### config.mk
export PLATFORM = asap7
export DESIGN_NAME = reg_dump
export DESIGN_NICKNAME = d
export VERILOG_FILES = /design/src/rtl/reg_dump.sv
export SDC_FILE = /design/constraint.sdc
export NUM_CORES = 1
export LEC_CHECK = 0
export ABC_AREA = 0
export BUFFER_PORTS_ARGS = -buffer_cell BUFx2_ASAP7_75t_R
export CAP_MARGIN = 20
export CORE_MARGIN = 1
export CORE_UTILIZATION = 35
export CORNER = TC
export CTS_BUF_LIST = BUFx16f_ASAP7_75t_R
export CTS_CLUSTER_DIAMETER = 5
export DETAILED_ROUTE_END_ITERATION = 8
export MAX_ROUTING_LAYER = M5
export PLACE_DENSITY = 0.67
export RECOVER_POWER = 50
export SETUP_SLACK_MARGIN = 50.0
export SYNTH_ARGS = -nofsm -noshare
export SYNTH_HDL_FRONTEND = slang
export SYNTH_SLANG_ARGS = --single-unit
### constraint.sdc
# times in ps, capacitances in fF
create_clock -name clk -period 400 [get_ports clk]
set_clock_uncertainty 15 [all_clocks]
set_input_delay 0 -clock clk [delete_from_list [all_inputs] [get_ports clk]]
set_output_delay 0 -clock clk [all_outputs]
set_load 1 [all_outputs]
### src/rtl/reg_dump.sv
// Register-file dump engine: stalls the CPU, walks registers first..last through the
// debug read port and streams each one out as a valid/ready beat with a running checksum.
module reg_dump #(
    parameter int DATA_W = 32,
    parameter int ADDR_W = 5
) (
    input  logic              clk,
    input  logic              reset,
    input  logic              start,
    input  logic [ADDR_W-1:0] first_reg,
    input  logic [ADDR_W-1:0] last_reg,
    output logic [ADDR_W-1:0] dbg_raddr,
    input  logic [DATA_W-1:0] dbg_rdata,
    output logic              cpu_stall,
    output logic              dump_valid,
    input  logic              dump_ready,
    output logic [ADDR_W-1:0] dump_addr,
    output logic [DATA_W-1:0] dump_data,
    output logic              dump_last,
    output logic              busy,
    output logic              done,
    output logic [DATA_W-1:0] checksum,
    output logic [1:0]        fsm_state
);

    typedef enum logic [1:0] {
        IDLE = 2'd0,
        READ = 2'd1,
        SEND = 2'd2,
        DONE = 2'd3
    } state_t;

    state_t            state;
    logic [ADDR_W-1:0] cur;
    logic [ADDR_W-1:0] last;

    assign dbg_raddr = cur;
    assign fsm_state = state;

    // dump_valid/dump_ready: a beat transfers on any rising edge where both are high;
    // dump_addr/dump_data/dump_last are held unchanged from the rise of dump_valid
    // until that transfer, and dump_valid never drops without a transfer (except reset).
    always_ff @(posedge clk) begin
        if (reset) begin
            state      <= IDLE;
            cur        <= '0;
            last       <= '0;
            cpu_stall  <= 1'b0;
            dump_valid <= 1'b0;
            dump_addr  <= '0;
            dump_data  <= '0;
            dump_last  <= 1'b0;
            busy       <= 1'b0;
            done       <= 1'b0;
            checksum   <= '0;
        end else begin
            case (state)
                IDLE: begin
                    if (start) begin
                        last     <= last_reg;
                        cur      <= first_reg;
                        checksum <= '0;
                        busy     <= 1'b1;
                        // An inverted range produces no beats, only the done pulse.
                        if (first_reg > last_reg) begin
                            state <= DONE;
                            done  <= 1'b1;
                        end else begin
                            state     <= READ;
                            cpu_stall <= 1'b1;
                        end
                    end
                end
                READ: begin
                    dump_data  <= dbg_rdata;
                    dump_addr  <= cur;
                    dump_last  <= (cur == last);
                    dump_valid <= 1'b1;
                    state      <= SEND;
                end
                SEND: begin
                    if (dump_ready) begin
                        dump_valid <= 1'b0;
                        checksum   <= checksum + dump_data;
                        // Stopping on dump_last rather than on cur overflow avoids wrap at the top index.
                        if (dump_last) begin
                            dump_last <= 1'b0;
                            cpu_stall <= 1'b0;
                            done      <= 1'b1;
                            state     <= DONE;
                        end else begin
                            cur   <= cur + ADDR_W'(1);
                            state <= READ;
                        end
                    end
                end
                DONE: begin
                    done  <= 1'b0;
                    busy  <= 1'b0;
                    state <= IDLE;
                end
                default: state <= IDLE;
            endcase
        end
    end

endmodule

After elaboration in Yosys (flattened, before gate mapping)
Cells that the tools add are included.

storage, ports and cells
  memory bits (read-only) = 0
  input bits = 46
  memories = 0
  latch bits = 0
  bits in registers = 86
  memory bits (writable) = 0

cells by class
  eq/ne operators = 10
  bitwise gates (word level) = 0
  mux-type cells = 27
  $add $sub $neg = 2
  order comparisons = 1
  shifts and indexed selects = 0
  reduce and logical (&&, ||, !) cells = 13
  div/mod/pow operators = 0
  multipliers = 0

operators with widths
  cell                 count
  $mux 32              2
  $pmux 32 s2          1
  $add 32x32->32       1
  $mux 5               3
  $ne 2x2->1 const B   6
  $mux 1               10
  $pmux 5 s2           1
  $reduce_and 5->1     2
  $mux 2               4
  $pmux 1 s2           4
  $pmux 2 s4           1
  $reduce_and 2->1     4
  $reduce_bool 2->1    3
  $add 5x1->5 const B  1
  $eq 5x5->1           1
  $gt 5x5->1           1
  $eq 2x2->1 const B   2
  $reduce_and 4->1     1
  $pmux 1 s3           1
  $reduce_and 3->1     1
  $reduce_bool 3->1    1
  $eq 2x1->1 const B   1
  $logic_not 2->1      1

Longest topological paths before layout
Gate-level depths: netlist of the first run.

  depth in word-level cells = 4
  mapped depth = 10

Worst setup path after synthesis of the first run
OpenSTA, ideal clock, no wires.

  path kind = register to register
  start point = register checksum[1]
  end point = register checksum[18]
  clock period less this slack = 400.7 ps
  data required time = 365.2 ps
  library setup time = 19.8 ps
  arrival time = 365.9 ps
  buffers on the path = 0
  stages on the path, launching flop included = 11
  setup slack = -0.7 ps
  cell sequence = DFFHQNx1 -> INVx1 -> FAx1 -> MAJx2 -> OA221x2 -> OR4x1 -> AND3x1 -> OA21x2 -> XNOR2x2 -> AND3x1 -> OA31x2

on the way
  cells in the longest elaborated chain, start to end = 3

RTL lines
  what                      RTL line  RTL
  start: declaration        22        output logic [DATA_W-1:0] checksum,
  start signal: assignment  84        checksum <= checksum + dump_data;
  $add 32x32->32            84
  $mux 32                   82        if (dump_ready) begin
  $pmux 32 s2               57        case (state)

Every way passes these cells. The select of a mux whose other input is x is not followed.
A chain may end at the register's enable or synchronous reset.

Worst setup path after layout of the first run
  start point = register dump_data[1]
  end point = register checksum[18]

on the way
  cells in the longest elaborated chain, start to end = 3

RTL lines
  what                      RTL line  RTL
  start: declaration        18        output logic [DATA_W-1:0] dump_data,
  start signal: assignment  75        dump_data <= dbg_rdata;
  $add 32x32->32            84
  $mux 32                   82
  $pmux 32 s2               57

Every way passes these cells. The select of a mux whose other input is x is not followed.

==> flow_metrics.py, run 1 <==
metrics = {
    "pwr": {
        "pwr-share-comb_pct": 32.4,
        "power.share.clock_pct": 32.1,
        "seqPwrFrac_pct": 35.5,
        "swShare_pct": 31.9,
        "p_int_uw": 632,
        "p_switching_uw": 296,
        "ir_worst_vdd_mv": 2.99,
        "power_uw": 928,
        "pwr_density_cell_mw_per_mm2": 7230,
        "leakage_nw": 132,
    },
    "global_routing": {
        "grt_pass1_wl_um": 4230,
        "grt_max_degree": 75,
        "grt_pass1_vias": 8411,
        "grt.total_usage_pct": 11.7,
        "overflow": 0,
    },
    "setup_path": {
        "start_kind": "flip-flop",
        "critPathKind": "reg2reg",
        "cp.arrival_ps": 412,
        "required_ps": 420,
        "cp-end-kind": "flip-flop",
        "crit_path_max_fanout": 3,
    },
    "placed_design": {
        "gp_congestion": 0.636,
        "portBuffers": 126,
        "place_ws_ps": 3.22,
        "dp_hpwl_um": 2030,
    },
    "synth": {
        "syn-num-nets": 909,
        "ys.flop_type": "DFFHQNx1",
        "yosysTopAreaCellShare_pct": 23.9,
        "ys_seq_area_share_pct": 23.9,
        "yosysWarnings": 1,
        "synthXorXnorAreaFrac_pct": 11.6,
        "synth_simple_gate_area_share_pct": 22.7,
        "yosys.area_share.adder_pct": 1.94,
        "yosysTopAreaCell": "DFFHQNx1",
        "synth_cells": 862,
        "synth_comb_area_leader": "compound AO/OA/AOI/OAI gates",
        "synthDistinctLibCells": 46,
        "async_flop_share_pct": 0,
        "netlist_top_cells_area": "DFFHQNx1 24%, OA211x2 7.0%, XNOR2x2 5.6%",
        "ys_seq_elements": 86,
        "synth_area_um2": 105,
        "synth_compound_area_share_pct": 29.8,
        "postSynthAreaPerCell_um2": 0.122,
    },
    "drt": {
        "drt_iter0_markers": 203,
        "avgRoutedWirePerCell_um": 2.26,
        "num_vias": 8869,
        "drtAntennaViolNets": 0,
        "viasPerCell": 7.31,
        "drc": 0,
        "dr.pass1.iters": 4,
        "wl_um": 2740,
    },
    "final_layout": {
        "area_growth_pct": 22.1,
        "drive_gt1_share_pct": 55.1,
        "final_nets": 1130,
        "reg_top3": "checksum (32), dump_data (32)",
        "n_antenna_cell": 0,
    },
    "run": {
        "drv_cap": 0,
    },
    "timing": {
        "setup_viol": 0,
        "final_hold_viol_count": 0,
        "period_needed_ps": 392,
        "rsz0062_at_grt": "true",
        "setup_slack_ps": 7.52,
        "slew_viol_final": 0,
        "finalCritPeriodShare_pct": 98.1,
        "slew-limit-headroom_pct": 46.0,
        "max_freq_ghz": 2.55,
        "tightestPinTransition_ps": 173,
    },
    "floorplanning": {
        "die_h_um": 19.3,
        "core_area_um2": 294,
        "start_util_pct": 35.8,
        "rows": 63,
        "die_w_um": 19.3,
        "ios": 127,
        "die-area_um2": 374,
    },
    "clock_tree": {
        "clkTransAtPathRegs_ps": 14,
        "cts_num_sinks": 86,
        "cts_tree": "done",
        "cts-root-buf": "BUFx16f",
        "clk_latency_ps": 50,
        "htreeDepth": 3,
        "numCtsBuffers": 9,
        "clock_path_buffers": 2,
    },
    "min_path": {
        "hold_class": "in2reg",
    },
    "status": {
        "status": "complete, no violations",
    },
}
==> cell usage after synthesis, types with 13 or more instances <==
library cell and number:
OA211x2 63, OR3x1 54, XOR2x2 25, MAJx2 14
NOR2x1 18, AO21x1 47, OR2x2 27, BUFx2 44
INVx1 99, OR4x1 24, BUFx3 20, AOI21x1 15
XNOR2x2 37, AND2x2 42, OAI21x1 20, NAND2x1 37
XNOR2x1 13, OA21x2 39, DFFHQNx1 86, AND3x1 29
==> cell usage in the layout, fill, tap and decap left out, types with 6 or more instances in the layout <==
cell / instances
OR2x2: 26
OR3x1: 54
AOI21x1: 15
BUFx16f: 10
OR4x1: 24
DFFHQNx1: 77
NOR2x1: 18
AND2x2: 40
DFFHQNx2: 9
AO22x1: 8
XNOR2x2: 37
BUFx3: 49
BUFx2: 232
AO21x1: 44
AOI211x1: 7
MAJx2: 14
XOR2x2: 25
OA21x2: 39
OAI21x1: 20
AO221x1: 8
AND4x1: 12
OA211x2: 63
INVx2: 6
XNOR2x1: 13
AND3x1: 28
OA31x2: 8
AO32x1: 7
NAND2x1: 37
INVx1: 97
AO211x2: 6
OAI22x1: 6
==> path summary, 6_finish.rpt <==
check | start | endpoint | slack [ps] | cells past startpoint
max | dump_data[1] | checksum[18] | 8 | 10
min | dbg_rdata[21] | dump_data[21] | 3 | 4
max reg2reg | dump_data[1] | checksum[18] | 8 | 10
min reg2reg | done | done | 57 | 2
==> per-layer routing <==
layer / wire (um) / vias to the layer above / part of all wire (%) / global-route usage [%]
M1: - / 3446 / - / -
M2: 1090 / 4880 / 40 / 20.4
M3: 1370 / 450 / 50 / 18.9
M4: 197 / 93 / 7.2 / 1.79
M5: 86 / 0 / 3.1 / 2.23
M6: 0 / 0 / 0 / -
M7: 0 / - / 0 / -
==> power groups by stage <==
stage | combinational, mW | sequential, mW | clock (mW)
after floorplan | 0.236 | 0.319 | 0
after global placement | 0.269 | 0.339 | 0
after detailed placement | 0.270 | 0.340 | 0
after CTS | 0.302 | 0.331 | 0.299
after global routing | 0.315 | 0.331 | 0.307
final | 0.301 | 0.330 | 0.298
==> cells by family after synthesis <==
family          Yosys count
xor+xnor                 75
flops                    86
buf+inv                 175
compound gates          252
simple gates            259
fa+ha+maj                15
==> timing repair <==
item	CTS	global route
pin swaps	38	28
setup endpoints to repair	30	24
setup buffers	33	6
hold buffers	76	0
endpoints found under the hold margin	52	0
gates resized for setup	26	6
==> stage by stage <==
step | hold slack, ps | utilization (%) | instance area (um^2) | TNS [ps] | cells
3_5_place_dp | 22.7 | 39.3 | 116 | 0 | 1083
5_1_grt | 1.74 | 43.7 | 128 | -1.69 | 1214
3_3_place_gp | 22.7 | 39.3 | 116 | 0 | 1083
2_1_floorplan | -1.26 | - | 105 | 0 | 862
4_1_cts | 0.236 | 43.6 | 128 | 0 | 1208
6_report | 3.09 | 43.7 | 128 | 0 | 1214
==> final cells by class <==
type,instances,area [um^2]
Sequential cell,86,25.2
Clock buffer,10,3.21
Clock inverter,6,0.525
Multi-Input combinational cell,601,69.7
Timing Repair Buffer,283,21.5
Fill cell,1508,166
Tap cell,126,3.67
Inverter,102,4.55
==> critical path, cell delays in order, from the launching register on <==
cell and delay [ps]:
DFFHQNx1 56, INVx2 17, FAx1 27, MAJx2 36
OA221x2 37, OR4x1 51, AND3x1 26, OA21x2 25
XNOR2x2 31, AND3x1 26, OA31x2 29
No activity file was read; power rests on OpenSTA's default activity.
==> run 2: changes to the inputs <==
- ABC_CLOCK_PERIOD_IN_PS: not set -> 400
- CTS_BUF_LIST: BUFx16f_ASAP7_75t_R -> not set
- SETUP_SLACK_MARGIN: 50.0 -> not set
==> run 2 against run 1 <==
Power fell by 11%. Clock power fell by 33%. Non-clock buffer count rose by 25. Flip-flop and latch count did not move. Highest routed layer unchanged.
==> flow_metrics.py, run 2 (same netlist as run 1, synthesis figures left out) <==
metrics = {
    "floorplanning": {
        "ios": 127,
        "core_area_um2": 294,
        "die_h_um": 19.3,
        "rows": 63,
        "die_w_um": 19.3,
        "start_util_pct": 35.8,
        "die-area_um2": 374,
    },
    "setup_path": {
        "cp.arrival_ps": 435,
        "crit_path_max_fanout": 3,
        "critPathKind": "reg2reg",
        "start_kind": "flip-flop",
        "required_ps": 443,
        "cp-end-kind": "flip-flop",
    },
    "timing": {
        "setup_viol": 0,
        "tightestPinTransition_ps": 139,
        "rsz0062_at_grt": "false",
        "finalCritPeriodShare_pct": 98.0,
        "max_freq_ghz": 2.55,
        "slew-limit-headroom_pct": 56.5,
        "period_needed_ps": 392,
        "slew_viol_final": 0,
        "setup_tns_ps": 0,
        "final_hold_viol_count": 0,
    },
    "drt": {
        "wl_um": 2720,
        "num_vias": 8974,
        "drc": 0,
        "avgRoutedWirePerCell_um": 2.20,
        "drtAntennaViolNets": 0,
        "drt_iter0_markers": 199,
        "viasPerCell": 7.24,
        "dr.pass1.iters": 4,
    },
    "clock_tree": {
        "numCtsBuffers": 9,
        "cts-root-buf": "BUFx4",
        "clock_path_buffers": 2,
        "cts_tree": "done",
        "htreeDepth": 3,
        "clk_latency_ps": 69,
        "clkTransAtPathRegs_ps": 30,
        "cts_num_sinks": 86,
    },
    "final_layout": {
        "final_common_cell": "BUFx2",
        "final_cell_mix": "290 x BUFx2, 98 x INVx1, 86 x DFFHQNx1",
        "fin_cells": 1239,
        "final_cell_area_um2": 128,
        "area_growth_pct": 21.8,
        "n_antenna_cell": 0,
        "nFillCells": 1530,
        "final_nets": 1155,
        "drive_gt1_share_pct": 54.8,
        "reg_top3": "checksum (32), dump_data (32)",
    },
    "placed_design": {
        "place_area_um2": 115,
        "dp_hpwl_um": 2030,
        "dpl.cell_count": 1080,
        "gp_congestion": 0.671,
        "portBuffers": 126,
    },
    "pwr": {
        "seqPwrFrac_pct": 39.6,
        "power.share.clock_pct": 24.4,
        "pwr-share-comb_pct": 36.0,
        "swShare_pct": 33.8,
        "ir_worst_vdd_mv": 3.00,
        "p_int_uw": 546,
        "leakage_nw": 127,
        "p_switching_uw": 279,
        "pwr_density_cell_mw_per_mm2": 6440,
    },
    "global_routing": {
        "grt_pass1_vias": 8311,
        "grt_max_degree": 47,
        "overflow": 0,
        "grt_pass1_wl_um": 4150,
        "grt.total_usage_pct": 11.5,
    },
    "min_path": {
        "hold_class": "in2reg",
    },
    "status": {
        "status": "complete, no violations",
    },
    "run": {
        "drv_cap": 0,
    },
}
## run 2: cell count changes in the layout (fill, tap and decap cells not counted), sizes merged
cell,delta
BUF,+27
CKINVDC,+1
INV,-3
## run 2: layout make-up
class / count / area (um^2) / share of cell area, %
tap: 126 / 3.67 / 2.87
clock inverter: 4 / 0.583 / 0.456
timing repair buffer: 308 / 22.8 / 17.8
multi-input combinational: 601 / 69.4 / 54.2
sequential: 86 / 25.1 / 19.6
inverter: 102 / 4.52 / 3.53
clock buffer: 12 / 1.87 / 1.46
## run 2: power by group through the flow
stage / sequential, mW / clock, mW / combinational [mW]
final: 0.327 / 0.201 / 0.297
after detailed placement: 0.338 / 0 / 0.272
after floorplan: 0.319 / 0 / 0.236
after global routing: 0.329 / 0.210 / 0.311
after global placement: 0.338 / 0 / 0.271
after CTS: 0.327 / 0.202 / 0.299
## run 2: repair_timing
item / 4_1_cts / 5_1_grt
hold buffers: 142 / 0
hold endpoints to repair: 63 / 0
endpoints found under the setup margin: 0 / 2
resized for setup: 0 / 1
setup buffers: 0 / 1
## run 2: layer usage
layer / wire length (um) / GRT usage [%] / vias up
M3: 1360 / 18.7 / 470
M6: 0 / - / 0
M5: 92 / 2.21 / 0
M2: 1060 / 19.6 / 4912
M7: 0 / - / -
M1: - / - / 3494
M4: 219 / 2.26 / 98
## run 2: worst paths after layout
| kind | from | to | slack, ps | cells past startpoint |
|---|---|---|---|---|
| worst max register to register | checksum[1] | checksum[18] | 8 | 10 |
| worst min-delay path | dbg_rdata[24] | dump_data[24] | 3 | 5 |
| worst min register to register | done | done | 57 | 2 |
| worst max-delay path | checksum[1] | checksum[18] | 8 | 10 |
## run 2: per-stage QoR
stage,utilization (%),setup slack [ps],power (mW),hold WS [ps]
4_1_cts,43.6,0.0975,0.829,1.66
2_1_floorplan,-,6.71,0.555,-1.26
5_1_grt,43.6,0.735,0.850,0.351
3_3_place_gp,39.3,5.26,0.610,22.5
6_report,43.6,8.13,0.825,2.71
3_5_place_dp,39.3,0.262,0.611,22.6
## run 2: worst max-delay path: stages (launching register included)
cell      delay (ps)
DFFHQNx1          62
INVx2             17
FAx1              27
MAJx2             37
OA221x2           37
OR4x1             47
AND3x1            28
OA21x2            25
XNOR2x2           30
AND3x1            26
OA31x2            29
==> run 3: changes to the inputs <==
- CTS_BUF_LIST: not set -> BUFx2_ASAP7_75t_R
==> run 3 against run 2 <==
Critical path depth did not move. Hold slack better by 3.0 ps. Non-clock buffer count up 35. Combinational power is 3% higher. Setup slack worse by 5.7 ps. Largest cell class unchanged.
==> flow_metrics.py, run 3 (same netlist as run 1, synthesis figures left out) <==
metrics = {
    "global_routing": {
        "grt.total_usage_pct": 11.5,
        "overflow": 0,
        "grt_pass1_vias": 8348,
        "grt_max_degree": 47,
        "grt_pass1_wl_um": 4160,
    },
    "clock_tree": {
        "cts_tree": "done",
        "cts_num_sinks": 86,
        "clkTransAtPathRegs_ps": 49,
        "htreeDepth": 3,
        "clk_latency_ps": 75,
        "cts-root-buf": "BUFx2",
        "numCtsBuffers": 9,
        "clock_path_buffers": 2,
    },
    "final_layout": {
        "fin_cells": 1274,
        "final_nets": 1190,
        "area_growth_pct": 23.4,
        "reg_top3": "checksum (32), dump_data (32)",
        "final_common_cell": "BUFx2",
        "postLayoutCoreUtil_pct": 44.1,
        "drive_gt1_share_pct": 56.2,
        "final_cell_mix": "329 x BUFx2, 98 x INVx1, 86 x DFFHQNx1",
        "n_antenna_cell": 0,
    },
    "drt": {
        "drc": 0,
        "num_vias": 9144,
        "viasPerCell": 7.18,
        "wl_um": 2750,
        "avgRoutedWirePerCell_um": 2.16,
        "drtAntennaViolNets": 0,
        "dr.pass1.iters": 4,
        "drt_iter0_markers": 210,
    },
    "timing": {
        "slew-limit-headroom_pct": 56.8,
        "final_hold_viol_count": 0,
        "whs_ps": 5.74,
        "slew_viol_final": 0,
        "period_needed_ps": 398,
        "setup_tns_ps": 0,
        "rsz0062_at_grt": "true",
        "setup_viol": 0,
        "tightestPinTransition_ps": 138,
        "finalCritPeriodShare_pct": 99.4,
        "max_freq_ghz": 2.51,
    },
    "min_path": {
        "hold_class": "in2reg",
    },
    "setup_path": {
        "cp-end-kind": "flip-flop",
        "cp_top_family": "simple AND/OR/NAND/NOR gates",
        "required_ps": 443,
        "timing.critical_path.buf_inv": 0,
        "start_kind": "flip-flop",
        "crit_path_max_fanout": 3,
        "critPathKind": "reg2reg",
        "cp.arrival_ps": 441,
        "crit_path_max_incr_delay_ps": 64,
        "path_cells": "NOR2x1, FAx1, MAJx2, OA221x2, OR4x1, AO31x2, AND2x4, OA211x2, OR4x1, AOI21x1",
        "crit_slowest_cell": "DFFHQNx1",
        "cpMostUsedCell": "OR4x1",
    },
    "placed_design": {
        "dpl.cell_count": 1080,
        "dp_hpwl_um": 2030,
        "gp_congestion": 0.671,
        "portBuffers": 126,
    },
    "floorplanning": {
        "die_w_um": 19.3,
        "ios": 127,
        "start_util_pct": 35.8,
        "rows": 63,
        "core_area_um2": 294,
        "die-area_um2": 374,
        "die_h_um": 19.3,
    },
    "pwr": {
        "ir_worst_vdd_mv": 2.34,
        "leakage_nw": 129,
        "pwr_density_cell_mw_per_mm2": 5920,
    },
    "run": {
        "drv_cap": 0,
    },
    "status": {
        "status": "complete, no violations",
    },
}
==> run 3: cell count changes in the layout (fill, tap and decap cells not counted), sizes merged <==
cell,change
BUF,+33
INV,+2
==> run 3: stage by stage <==
| stage | power (mW) | worst slack (ps) | instance area [um^2] |
|---|---|---|---|
| finish | 0.768 | 2.38 | 130 |
| global placement | 0.610 | 5.26 | 115 |
| CTS | 0.769 | 2.94 | 129 |
| global route | 0.794 | -4.82 | 130 |
| detailed placement | 0.611 | 0.262 | 115 |
| floorplan | 0.555 | 6.71 | 105 |
==> run 3: worst register-to-register path, delay by kind of cell, from the launching register on <==
family | cells | stage delay [ps]
adders and majority gates | 2 | 64
and+or+nand+nor | 4 | 128
AOI/OAI and AO/OA | 4 | 110
DFF | 1 | 64
==> run 3: area by class of cell <==
cell class	instances	area, um^2
clock inverters	6	0.758
well taps	126	3.67
flip-flops and latches	86	25.1
fillers	1532	164
multi-input cells	601	69.4
inverters	102	4.52
repair buffers	343	25.5
clock buffers	10	0.729
==> run 3: path summary, 6_finish.rpt <==
path	from	endpoint	slack, ps	cells after the start
min	dbg_rdata[20]	dump_data[20]	6	6
max reg2reg	dump_data[0]	checksum[26]	2	10
min reg2reg	done	done	57	2
max	dump_data[0]	checksum[26]	2	10
==> run 3: repair_timing <==
action / in CTS / in global routing
gates cloned: 0 / 0
resized for setup: 0 / 1
pin swaps: 2 / 0
setup buffers: 1 / 1
hold endpoints to repair: 79 / 14
endpoints found under the setup margin: 2 / 2
hold buffers: 163 / 13
==> run 3: layer usage <==
| layer | vias to the layer above | track usage (%) | wire (um) |
|---|---|---|---|
| M1 | 3565 | - | - |
| M2 | 4976 | 19.7 | 1060 |
| M3 | 511 | 18.7 | 1370 |
| M4 | 92 | 2.26 | 229 |
| M5 | 0 | 2.17 | 92 |
| M6 | 0 | - | 0 |
| M7 | - | - | 0 |
==> run 3: where the power goes <==
part / internal (mW) / switching, mW / total (mW)
Sequential: 0.292 / 0.0343 / 0.326
Clock: 0.0336 / 0.102 / 0.136
Combinational: 0.162 / 0.144 / 0.306
Total: 0.487 / 0.280 / 0.768
